`src/rtl/sample_dma_writer_pkg.sv`:
```
// Shared types and defaults for the sample DMA writer.
// FSM state encoding and default bus widths used by the interface and RTL.
package sample_dma_writer_pkg;

  localparam int AW_DEFAULT = 24;
  localparam int DW_DEFAULT = 16;

  typedef enum logic [1:0] {
    ST_IDLE  = 2'd0,
    ST_FETCH = 2'd1,
    ST_REQ   = 2'd2,
    ST_WAIT  = 2'd3
  } dma_state_e;

endpackage

```
`src/rtl/sample_dma_writer_if.sv`:
```
// SDRAM initiator port: request (avalid/aready) plus completion pulse (bvalid).
// The master modport is the DMA side; the slave modport is the SDRAM controller side.
interface sample_dma_writer_if
  import sample_dma_writer_pkg::*;
#(
  parameter int AW = AW_DEFAULT,
  parameter int DW = DW_DEFAULT
) ();

  logic          avalid;
  logic          aready;
  logic          awe;
  logic [AW-1:0] aaddr;
  logic [DW-1:0] adata;
  logic          bvalid;

  modport master (
    output avalid,
    output awe,
    output aaddr,
    output adata,
    input  aready,
    input  bvalid
  );

  modport slave (
    input  avalid,
    input  awe,
    input  aaddr,
    input  adata,
    output aready,
    output bvalid
  );

endinterface

```
`src/rtl/sample_dma_writer_ring_ptr_inc.sv`:
```
// Circular-buffer pointer increment: ptr+1, wrapping from ring_limit back to ring_base.
// Purely combinational so it can be shared with a future SDRAM->USB reader.
module ring_ptr_inc #(
  parameter int AW = 24
) (
  input  logic [AW-1:0] ptr,
  input  logic [AW-1:0] ring_base,
  input  logic [AW-1:0] ring_limit,
  output logic [AW-1:0] nxt
);

  logic [AW-1:0] inc;

  always_comb begin
    inc = ptr + {{(AW-1){1'b0}}, 1'b1};
    nxt = (inc == ring_limit) ? ring_base : inc;
  end

endmodule

```
`src/rtl/sample_dma_writer.sv`:
```
// Drains sample_fifo and writes each sample word into an SDRAM ring buffer,
// one outstanding SDRAM write at a time.
module sample_dma_writer
  import sample_dma_writer_pkg::*;
#(
  parameter int AW = AW_DEFAULT,
  parameter int DW = DW_DEFAULT
) (
  input  logic                clk,
  input  logic                rst_n,
  input  logic                enable,
  input  logic [AW-1:0]       ring_base,
  input  logic [AW-1:0]       ring_limit,
  input  logic [AW-1:0]       rd_ptr,
  output logic [AW-1:0]       wr_ptr,
  input  logic                fifo_empty,
  output logic                fifo_rd,
  input  logic [DW-1:0]       fifo_data,
  sample_dma_writer_if.master sdram,
  output logic                ring_full,
  output logic                busy,
  output logic [31:0]         words_written
);

  dma_state_e    state, state_d;
  logic          enable_q;
  logic          en_rise;
  logic          go;
  logic          avalid_q;
  logic [AW-1:0] aaddr_q;
  logic [DW-1:0] adata_q;
  logic [AW-1:0] nxt;

  ring_ptr_inc #(.AW(AW)) u_ring_ptr_inc (
    .ptr        (wr_ptr),
    .ring_base  (ring_base),
    .ring_limit (ring_limit),
    .nxt        (nxt)
  );

  assign ring_full    = (nxt == rd_ptr);
  assign busy         = (state != ST_IDLE);
  assign en_rise      = enable && !enable_q;
  // Starting needs enable seen on two consecutive cycles: the rising-edge cycle
  // reloads wr_ptr, so ring_full is only trusted from the next cycle on. The
  // registered term also keeps fifo_rd low while reset is held.
  assign go           = enable && enable_q && !fifo_empty && !ring_full;

  assign sdram.avalid = avalid_q;
  assign sdram.awe    = avalid_q;
  assign sdram.aaddr  = aaddr_q;
  assign sdram.adata  = adata_q;

  always_comb begin
    state_d = state;
    fifo_rd = 1'b0;
    unique case (state)
      ST_IDLE: begin
        if (go) begin
          fifo_rd = 1'b1;
          state_d = ST_FETCH;
        end
      end
      ST_FETCH: state_d = ST_REQ;
      ST_REQ: begin
        if (sdram.aready) state_d = ST_WAIT;
      end
      ST_WAIT: begin
        if (sdram.bvalid) state_d = ST_IDLE;
      end
      default: state_d = ST_IDLE;
    endcase
  end

  always_ff @(posedge clk or negedge rst_n) begin
    if (!rst_n) begin
      state         <= ST_IDLE;
      enable_q      <= 1'b0;
      wr_ptr        <= '0;
      avalid_q      <= 1'b0;
      aaddr_q       <= '0;
      adata_q       <= '0;
      words_written <= '0;
    end else begin
      state    <= state_d;
      enable_q <= enable;
      unique case (state)
        ST_IDLE: begin
          if (en_rise) begin
            wr_ptr        <= ring_base;
            words_written <= '0;
          end
        end
        ST_FETCH: begin
          adata_q  <= fifo_data;
          aaddr_q  <= wr_ptr;
          avalid_q <= 1'b1;
        end
        ST_REQ: begin
          if (sdram.aready) avalid_q <= 1'b0;
        end
        ST_WAIT: begin
          if (sdram.bvalid) begin
            wr_ptr        <= nxt;
            words_written <= words_written + 32'd1;
          end
        end
        default: ;
      endcase
    end
  end

endmodule
```
`src/flat_wrapper.sv`:
```
// flat-port wrapper written by rule: the top's interface ports become plain ports
module sample_dma_writer_flat import sample_dma_writer_pkg::*;
#(
  parameter int AW = AW_DEFAULT,
  parameter int DW = DW_DEFAULT
)
  (clk, rst_n, enable, ring_base, ring_limit, rd_ptr, wr_ptr, fifo_empty, fifo_rd, fifo_data, ring_full, busy, words_written, sdram_avalid, sdram_awe, sdram_aaddr, sdram_adata, sdram_aready, sdram_bvalid);
  sample_dma_writer_if #(.AW(AW), .DW(DW)) sdram_i ();
  input  logic clk;
  input  logic rst_n;
  input  logic enable;
  input  logic [AW-1:0] ring_base;
  input  logic [AW-1:0] ring_limit;
  input  logic [AW-1:0] rd_ptr;
  output logic [AW-1:0] wr_ptr;
  input  logic fifo_empty;
  output logic fifo_rd;
  input  logic [DW-1:0] fifo_data;
  output logic ring_full;
  output logic busy;
  output logic [31:0] words_written;
  output wire logic [$bits(sdram_i.avalid)-1:0] sdram_avalid;
  output wire logic [$bits(sdram_i.awe)-1:0] sdram_awe;
  output wire logic [$bits(sdram_i.aaddr)-1:0] sdram_aaddr;
  output wire logic [$bits(sdram_i.adata)-1:0] sdram_adata;
  input wire logic [$bits(sdram_i.aready)-1:0] sdram_aready;
  input wire logic [$bits(sdram_i.bvalid)-1:0] sdram_bvalid;
  assign sdram_avalid = sdram_i.avalid;
  assign sdram_awe = sdram_i.awe;
  assign sdram_aaddr = sdram_i.aaddr;
  assign sdram_adata = sdram_i.adata;
  assign sdram_i.aready = sdram_aready;
  assign sdram_i.bvalid = sdram_bvalid;
  sample_dma_writer #(.AW(AW), .DW(DW)) u_core (.clk(clk), .rst_n(rst_n), .enable(enable), .ring_base(ring_base), .ring_limit(ring_limit), .rd_ptr(rd_ptr), .wr_ptr(wr_ptr), .fifo_empty(fifo_empty), .fifo_rd(fifo_rd), .fifo_data(fifo_data), .sdram(sdram_i), .ring_full(ring_full), .busy(busy), .words_written(words_written));
endmodule
```
`config.mk`:
```
export PLATFORM = ihp-sg13g2
export DESIGN_NAME = sample_dma_writer_flat
export DESIGN_NICKNAME = d
export VERILOG_FILES = /design/src/rtl/sample_dma_writer_pkg.sv /design/src/rtl/sample_dma_writer_if.sv /design/src/rtl/sample_dma_writer_ring_ptr_inc.sv /design/src/rtl/sample_dma_writer.sv /design/src/flat_wrapper.sv
export SDC_FILE = /design/constraint.sdc
export NUM_CORES = 1
export LEC_CHECK = 0
export CORE_ASPECT_RATIO = 1.1
export CORE_MARGIN = 20
export CORE_UTILIZATION = 69
export CTS_CLUSTER_DIAMETER = 30
export DETAILED_ROUTE_END_ITERATION = 8
export DONT_BUFFER_PORTS = 1
export PLACE_DENSITY = 0.88
export SLEW_MARGIN = 20
export SYNTH_ARGS = -nofsm -noshare
export SYNTH_HDL_FRONTEND = slang
export SYNTH_SLANG_ARGS = --single-unit
```
`constraint.sdc`:
```
create_clock -name clk -period 4.6 [get_ports clk]
set_clock_uncertainty 0.05 [all_clocks]
set_input_delay 0.46 -clock clk [delete_from_list [all_inputs] [get_ports clk]]
set_output_delay 0.46 -clock clk [all_outputs]
set_load 0.005 [all_outputs]
```
# == After elaboration in Yosys (flattened, before gate mapping) ==
# Index checks and enable logic that the tools add are counted.
# classes
n_reduce_logical,14
eq_ne,9
addsub,2
mux,15
# ops
cell,count
two-way mux 24 bit,3
two-way mux 32 bit,2
case mux 32 bit (2 select lines),1
equality test 24 bit,2
case mux 24 bit (2 select lines),1
"adder 32 x 1 -> 32 bit, second input constant",1
"adder 24 x 1 -> 24 bit, second input constant",1
case mux 2 bit (4 select lines),1
two-way mux 2 bit,3
AND reduction 3 bit,2
nonzero test 2 bit,3
"equality test 2 bit, second input constant",2
logical AND 1 bit,4
"!= test 2 x 1 -> 1 bit, second input constant",2
"!= test 2 bit, second input constant",2
logical NOT 1 bit,3
two-way mux 1 bit,3
"equality test 2 x 1 -> 1 bit, second input constant",1
logical NOT 2 bit,1
case mux 1 bit (2 select lines),1
AND reduction 2 bit,1
# word_totals
regBits,100
out_inout_bits,101
wordCells,47
input_bits,94

# == Depth between registers and ports, before layout ==
# Gate-level depths: netlist of the first run.
# logic_depth
depth_word,8
ltp_mapped,17
depth_no_buf,11

# == Cells and area by module ==
# A second synthesis of the first run with hierarchy kept.
# unflattened
hier_cells,611
hier_area_um2,11252.8
# by_module_without_submodules
mod,cells_each,seq_area_each_um2,instances,area_each_um2
sample_dma_writer,408,4898.9,1,8843.4
ring_ptr_inc,203,0.0,1,2409.4

# == Worst setup path before layout of the first run ==
# OpenSTA, ideal clock, no wires.
# synth_path
kind,register to output
from,register u_core.wr_ptr[7]
to,output port ring_full
path_slack_ps,1884
t_arrival_ps,2206
stages_incl_launch_ff,16
required_ps,4090
path_buffers,4
cell_sequence,dfrbpq_1 > buf_16 > and4_1 > buf_8 > nand3_1 > nor4_2 > mux2_1 > nor4_1 > and4_1 > buf_2 > buf_2 > nand4_1 > nand3b_1 > and3_1 > nand4_1 > nor4_2
# synth_via
elab_chain_len,4
# synth_lines
item,line,text
"start, declared",sample_dma_writer.sv:15,"output logic [AW-1:0] wr_ptr,"
"start signal, assigned",sample_dma_writer.sv:90,wr_ptr <= ring_base;
"start signal, assigned",sample_dma_writer.sv:104,wr_ptr <= nxt;
adder 24 x 1 -> 24 bit *,sample_dma_writer_ring_ptr_inc.sv:15,"inc = ptr + {{(AW-1){1'b0}}, 1'b1};"
equality test 24 bit,sample_dma_writer_ring_ptr_inc.sv:16,nxt = (inc == ring_limit) ? ring_base : inc;
two-way mux 24 bit *,sample_dma_writer_ring_ptr_inc.sv:16,
equality test 24 bit *,sample_dma_writer.sv:41,assign ring_full = (nxt == rd_ptr);
"end, declared",flat_wrapper.sv:19,output logic ring_full;
# Every way passes the cells marked *; elsewhere a longest branch is shown, timed or not.

# == Worst setup path after layout of the first run ==
# layout_path
from,register u_core.wr_ptr[3]
to,output port ring_full
# Same word-level chain as after synthesis.

==> results.md, run 1 <==
- Status: finished with violations
- Failing checks: max-fanout violations
- Cell area after layout: between 10000 and 15000 sq um
- Minimum clock period: about 3.7 ns
- Number of DRC markers in iteration 0: ~640
- CP delay by family, top: simple AND/OR/NAND/NOR gates
- Final setup vio count: 0
- Power Density: between 200 and 300 nW/um^2
- Post-Syn Area: 12100 sq um
- Post-Synthesis Cells: 809
- Well-Tap Cells: 0
- Die W: roughly 170 microns
- Clock transition at path regs: around 0.040 ns
- PostCTS Resize Cnt: 0
- Setup TNS after final layout: 0 ns
- Share of layout cells above drive strength 1: roughly 3.4%
- Post-synthesis sequential area ratio: between 40% and 50%
- Hold buffers post-CTS: 0
- Postcts setup bufs: 0
- Worst path cell trace: and4_1, buf_1, nand3_1, nor4_2, mux2_1, nor4_1, and4_1, buf_1, and2_1, buf_1, o21ai_1, a22oi_1, nand4_1, nor4_2
- Starting Density: between 70% and 80%
- Yosys top cell area share: 40.3%
- Syn Nets: 903
- Fin nets: between 900 and 1000
- Core Footprint: between 15000 and 20000 sq um
- IR Drop Worst-Case VDD: between 0.006 and 0.007 V
- RSZ-0062 raised after global routing: false
- Post-synth top cells: 100 x dfrbpq_1, 78 x nor2_1, 78 x o21ai_1
- WP depth: 14
- Startpoint types: flop
- Antenna cell count: 0
- Drt drc: 0
- HP Class: in -> reg
- Total wire length: roughly 29000 microns
- Final period utilization: 81.2%
- Placed cells: 794
- Clk sinks: 100
- Top_reg_cell synth: dfrbpq_1
- CP most frequent cell: buf_1
- Synthesized area per cell: 15.0 sq um
- Clk root buf: buf_4
- CTS tree: done
- Die height: 179 microns
- MaxCap Viol Count: 0
- CTS max path bufs: 2
- Leading post-synthesis cells by cell area: dfrbpq_1 40%, o21ai_1 5.8%, mux2_1 5.2%
- Final Core Density: roughly 71%
- # port buffers: 0
- Vias in the first global route: 5775
- Total global routing overflow: 0
- Wire per inst: about 35 microns
- Pins Over Slew Limit: 0
- Worst Path Buf+Inv: 3
- CP max-delay cell: nor4_2
- Slew @ Worst Pin: ~0.39 ns
- Metal2 WL: 14100 microns
- Area added between synthesis and finish: 0.956%
- Gp weighted congestion: slightly above 0.6
- Initial antenna violation count: 0
- CP max FO: 8
- Register bit total from synthesis: 100
- Fmax: ~270 MHz
- Leakage: 377 nW
- DRT antenna net count: 0
- Final cell count without fillers: just over 800
- Vias: 6234
- Dominant cell type by area after synthesis: dfrbpq_1
- Number of I/O pins: 195
- Num CTS Buffers: 17
- Worst Reg-to-Reg Cells: 14
- Drt first pass iters: 5
- Clock Latency Late Sink: about 0.34 ns
- Pin count of the biggest net entering global routing: around 100
- Critical path endpoint category: output pin
- Cell with the most instances after synthesis: dfrbpq_1
- Unique cell type count in the Yosys netlist: 35
- Final Hold Fails: 0
- Worst path required time: roughly 4.1 ns
- Post-DP HPWL: ~23000 microns
- Num rows: 36
- Worst setup path category: reg -> out
- GR Util All Layers: approximately an eighth
- Hold Path Stages: 0
- Max_slew headroom: between 80% and 90%
- Max-fanout violation count: 1
- Max incr delay on CP: between 0.3 and 0.4 ns
- CTS HTree Levels: 4
- Metal4 wire length: about 2600 microns
- Worst Path Arrival: 3.23 ns
- Vias per cell: 7.57
- Die ar.: 29800 sq um
- Synth warn: 1
- DR WL Metal3: about 12000 microns
- Placed Area: 11800 sq um
- First-pass GRT wire length: roughly 43000 microns
[report_power, final]
| part | switching [W] | internal (W) |
|---|---|---|
| Sequential | 0.000208 | 0.00157 |
| Combinational | 0.000487 | 0.000347 |
| Clock | 0.000227 | 0.000271 |
[worst paths after layout]
check	startpoint	endpoint	slack (ns)
max in group asynchronous	rst_n	u_core.wr_ptr[9]	4.22
worst max register to register	u_core.wr_ptr[3]	u_core.wr_ptr[5]	1.29
worst max-delay path	u_core.wr_ptr[3]	ring_full	0.86
min in group asynchronous	rst_n	u_core.wr_ptr[23]	0.17
worst min-delay path	enable	u_core.enable_q	0.09
worst min register to register	u_core.sdram.aaddr[12]	u_core.sdram.aaddr[12]	0.26
[layout by cell type (no fill, tap or decap), types with 32 or more instances in the layout]
master      n
dfrbpq_1  100
nor2_1     78
o21ai_1    78
nand2_1    71
buf_1      51
inv_1      47
a21oi_1    43
nand3_1    41
xnor2_1    35
mux2_1     35
xor2_1     34
nand4_1    32
[cells by family after synthesis]
group	Yosys count	synth area share, %
AO/OA/AOI/OAI	166	13.4
XOR/XNOR	69	8.25
buffers and inverters	101	7.43
flip-flops	100	40.3
multiplexers	35	5.23
AND/OR/NAND/NOR	338	25.4
[state kept, by name, indices dropped and copies added, names as in the netlist]
register              count
u_core.enable_q           1
u_core.sdram.aaddr       24
u_core.sdram.adata       16
u_core.sdram.avalid       1
u_core.state              2
u_core.words_written     32
u_core.wr_ptr            24
[cell type report]
class | count | area (sq um)
Fill cell | 763 | 4920
Clock buffer | 17 | 392
Timing Repair Buffer | 51 | 370
Sequential cell | 100 | 4900
Clock inverter | 12 | 65.3
Multi-Input combinational cell | 608 | 6340
Inverter | 35 | 191
[worst register-to-register path, stage delays in order, from the launching register on]
cell and delay (ns):
dfrbpq_1 0.28, and4_1 0.27, buf_1 0.17, nand3_1 0.17
nor4_2 0.32, mux2_1 0.18, nand4_1 0.15, nor4_2 0.38
nand2_2 0.22, buf_1 0.18, o21ai_1 0.13, buf_1 0.26
buf_1 0.24, a22oi_1 0.12, o21ai_1 0.05
[metrics by stage]
stage	hold slack [ns]	power, W	setup WS (ns)
detailed placement	0.252	0.00261	1.28
global placement	0.246	0.00257	1.45
CTS	0.0786	0.00310	0.905
floorplan	0.220	0.00240	1.88
finish	0.0923	0.00311	0.864
global route	0.0492	0.00325	0.686
[per-layer routing]
layer,share of wire [%],vias up,global-route usage [%]
Metal1,-,2906,-
Metal2,49,2967,33.4
Metal3,42,357,18.3
Metal4,8.9,4,1.80
Metal5,0.066,-,0
(Power assumes the default switching activity.)
==> inputs of run 2 (changes only) <==
- CORE_UTILIZATION: 69 -> 58
- PLACE_DENSITY: 0.88 -> 0.79
- clock period: 4.6 -> 3.3 ns (I/O delays scaled with it)
==> results.md, run 2 (same netlist as run 1, synthesis figures left out) <==
- Clock Latency Late Sink: 0.30 ns (was 0.34 ns)
- Fillers: 994 (was 763)
- Total wire length: 29800 microns (was 28900 microns)
- Failing checks: max-fanout violations (unchanged)
- Clock transition at path regs: 0.03 ns (was 0.04 ns)
- Worst Path Buf+Inv: 3 (unchanged)
- Die W: 178 microns (was 166 microns)
- Largest register FFs: 32 (unchanged)
- Worst path required time: 2.92 ns (was 4.09 ns)
- Die ar.: 34100 sq um (was 29800 sq um)
- Gp weighted congestion: 0.565 (was 0.611)
- CP delay by family, top: simple AND/OR/NAND/NOR gates (unchanged)
- CP most frequent cell: nor4_2 (was buf_1)
- IR Drop Worst-Case VDD: 0.00598 V (was 0.00610 V)
- HP Class: in -> async (was in -> reg)
- Most common cell after layout, fill and taps aside: dfrbpq_1 (unchanged)
- DR WL Metal3: 12900 microns (was 12200 microns)
- Fmax: around 320 MHz
- Drt first pass iters: 5 (unchanged)
- Metal2 WL: 14900 microns (was 14100 microns)
- Number of DRC markers in iteration 0: 368 (was 638)
- Core Footprint: 20300 sq um (was 17200 sq um)
- Metal4 wire length: 1980 microns (was 2580 microns)
- Fin nets: 928 (was 907)
- Wire per inst: 35.3 microns (was 35.1 microns)
- Num rows: 39 (was 36)
- Vias in the first global route: 5700 (was 5775)
- Critical path endpoint category: output pin (unchanged)
- Leakage: 545 nW (was 377 nW)
- Final period utilization: a little over nine tenths
- Num CTS Buffers: 17 (unchanged)
- Area added between synthesis and finish: 5.84% (was 0.956%)
- Minimum clock period: ~3.1 ns
- CP max-delay cell: and4_2 (was nor4_2)
- MaxCap Viol Count: 0 (unchanged)
- Pre-CTS WS: 0.280 ns (was 1.28 ns)
- Pin count of the biggest net entering global routing: 101 (unchanged)
- Final Hold Fails: 0 (unchanged)
- CP max FO: 8 (unchanged)
- GR Util All Layers: 11.4% (was 12.8%)
- Vias: 6202 (was 6234)
- Share of layout cells above drive strength 1: 5.92% (was 3.40%)
- Status: finished with violations (unchanged)
- Worst setup path category: reg -> out (unchanged)
- Max_slew headroom: 81.3% (was 84.6%)
- Number of I/O pins: 195 (unchanged)
- CTS HTree Levels: 4 (unchanged)
- Top layer in use: Metal4 (was Metal5)
- Initial antenna violation count: 0 (unchanged)
- Antenna cell count: 0 (unchanged)
- Max-fanout violation count: 1 (unchanged)
- Post-DP HPWL: 23200 microns (was 23100 microns)
- Well-Tap Cells: 0 (unchanged)
- Vias per cell: 7.35 (was 7.57)
- Final setup vio count: 0 (unchanged)
- # port buffers: 0 (unchanged)
- Drt drc: 0 (unchanged)
- Power Density: 371 nW/um^2 (was 253 nW/um^2)
- Setup TNS after final layout: 0 ns (unchanged)
- Largest register by flop count: u_core.words_written (unchanged)
- Clk sinks: 100 (unchanged)
- Slew @ Worst Pin: 0.470 ns (was 0.386 ns)
- Clk root buf: buf_8 (was buf_4)
- Starting Density: 59.8% (was 70.7%)
- CTS tree: done (unchanged)
- Die height: 192 microns (was 179 microns)
- DRT antenna net count: 0 (unchanged)
- Max incr delay on CP: 0.27 ns (was 0.32 ns)
- Pins Over Slew Limit: 0 (unchanged)
- Final WS setup: 0.193 ns (was 0.864 ns)
- CTS max path bufs: 2 (unchanged)
- Worst Path Arrival: 2.73 ns (was 3.23 ns)
- First-pass GRT wire length: 43500 microns (was 42600 microns)
- Total global routing overflow: 0 (unchanged)
- Most frequent cells in the layout: 97 x dfrbpq_1, 78 x o21ai_1, 76 x nor2_1 (was 100 x dfrbpq_1, 78 x nor2_1, 78 x o21ai_1)
- RSZ-0062 raised after global routing: false (unchanged)
- Worst path cell trace: and4_2, nand3_1, nor4_2, buf_1, mux2_1, nand4_1, nor4_2, buf_2, buf_1, nand3_1, nand3b_1, and3_1, nand4_1, nor4_2 (was and4_1, buf_1, nand3_1, nor4_2, mux2_1, nor4_1, and4_1, buf_1, and2_1, buf_1, o21ai_1, a22oi_1, nand4_1, nor4_2)
- Startpoint types: flop (unchanged)
[run 2: cell count changes in the layout (fill, tap and decap cells not counted), sizes merged]
| cell | change |
|---|---|
| dlygate4sd3 | +1 |
| buf | +20 |
[run 2: timing repair]
action	4_1_cts	5_1_grt
endpoints found under the setup margin	2	2
pin swaps	3	11
hold buffers	0	1
hold endpoints to repair	0	1
gates resized for setup	0	15
setup buffers	3	14
[run 2: worst reg2reg max path, delay by kind of cell (launching register included)]
family,cells,stage delay [ns]
and+or+nand+nor,6,1.18
AOI/OAI and AO/OA,3,0.31
xor gates and xnor gates,1,0.11
DFF,1,0.33
buffers and inverters,4,0.69
[run 2: layer usage]
metal / GRT usage (%) / vias to the layer above
Metal3: 17.1 / 316
Metal5: 0 / -
Metal4: 0.505 / 0
Metal1: - / 2949
Metal2: 29.5 / 2937
[run 2: power breakdown]
part / total (W) / switching, W / internal, W
clock: 0.00112 / 0.000383 / 0.000736
combinational: 0.00115 / 0.000662 / 0.000490
sequential: 0.00250 / 0.000304 / 0.00219
[run 2: final timing paths]
path / from / end / slack, ns / depth (start not counted)
worst max-delay path: u_core.wr_ptr[4] / ring_full / 0.19 / 14
worst max register to register: u_core.wr_ptr[13] / u_core.wr_ptr[19] / 0.51 / 14
worst min-delay path: rst_n / u_core.wr_ptr[23] / 0.10 / 0
worst min register to register: u_core.sdram.aaddr[7] / u_core.sdram.aaddr[7] / 0.25 / 2
min in group clk: ring_base[8] / u_core.wr_ptr[8] / 0.11 / 1
max in group asynchronous: rst_n / u_core.sdram.adata[15] / 3.00 / 0
[run 2: stage by stage]
stage	area [sq um]	utilization (%)	hold WS (ns)	std cells	total power [W]
2_1_floorplan	12100	-	0.220	809	0.00334
3_3_place_gp	11800	58.2	0.248	797	0.00359
3_5_place_dp	11800	58.2	0.251	797	0.00363
4_1_cts	12700	62.4	0.00134	829	0.00476
5_1_grt	12900	63.3	0.0814	844	0.00499
6_report	12900	63.3	0.101	844	0.00477
[run 2: cell type report]
cell class	instances	area [sq um]	area share [%]
clock buffers	17	749	5.83
clock inverters	12	65.3	0.508
inverters	35	191	1.48
multi-input cells	608	6380	49.6
flip-flops and latches	100	4900	38.2
repair buffers	72	564	4.39
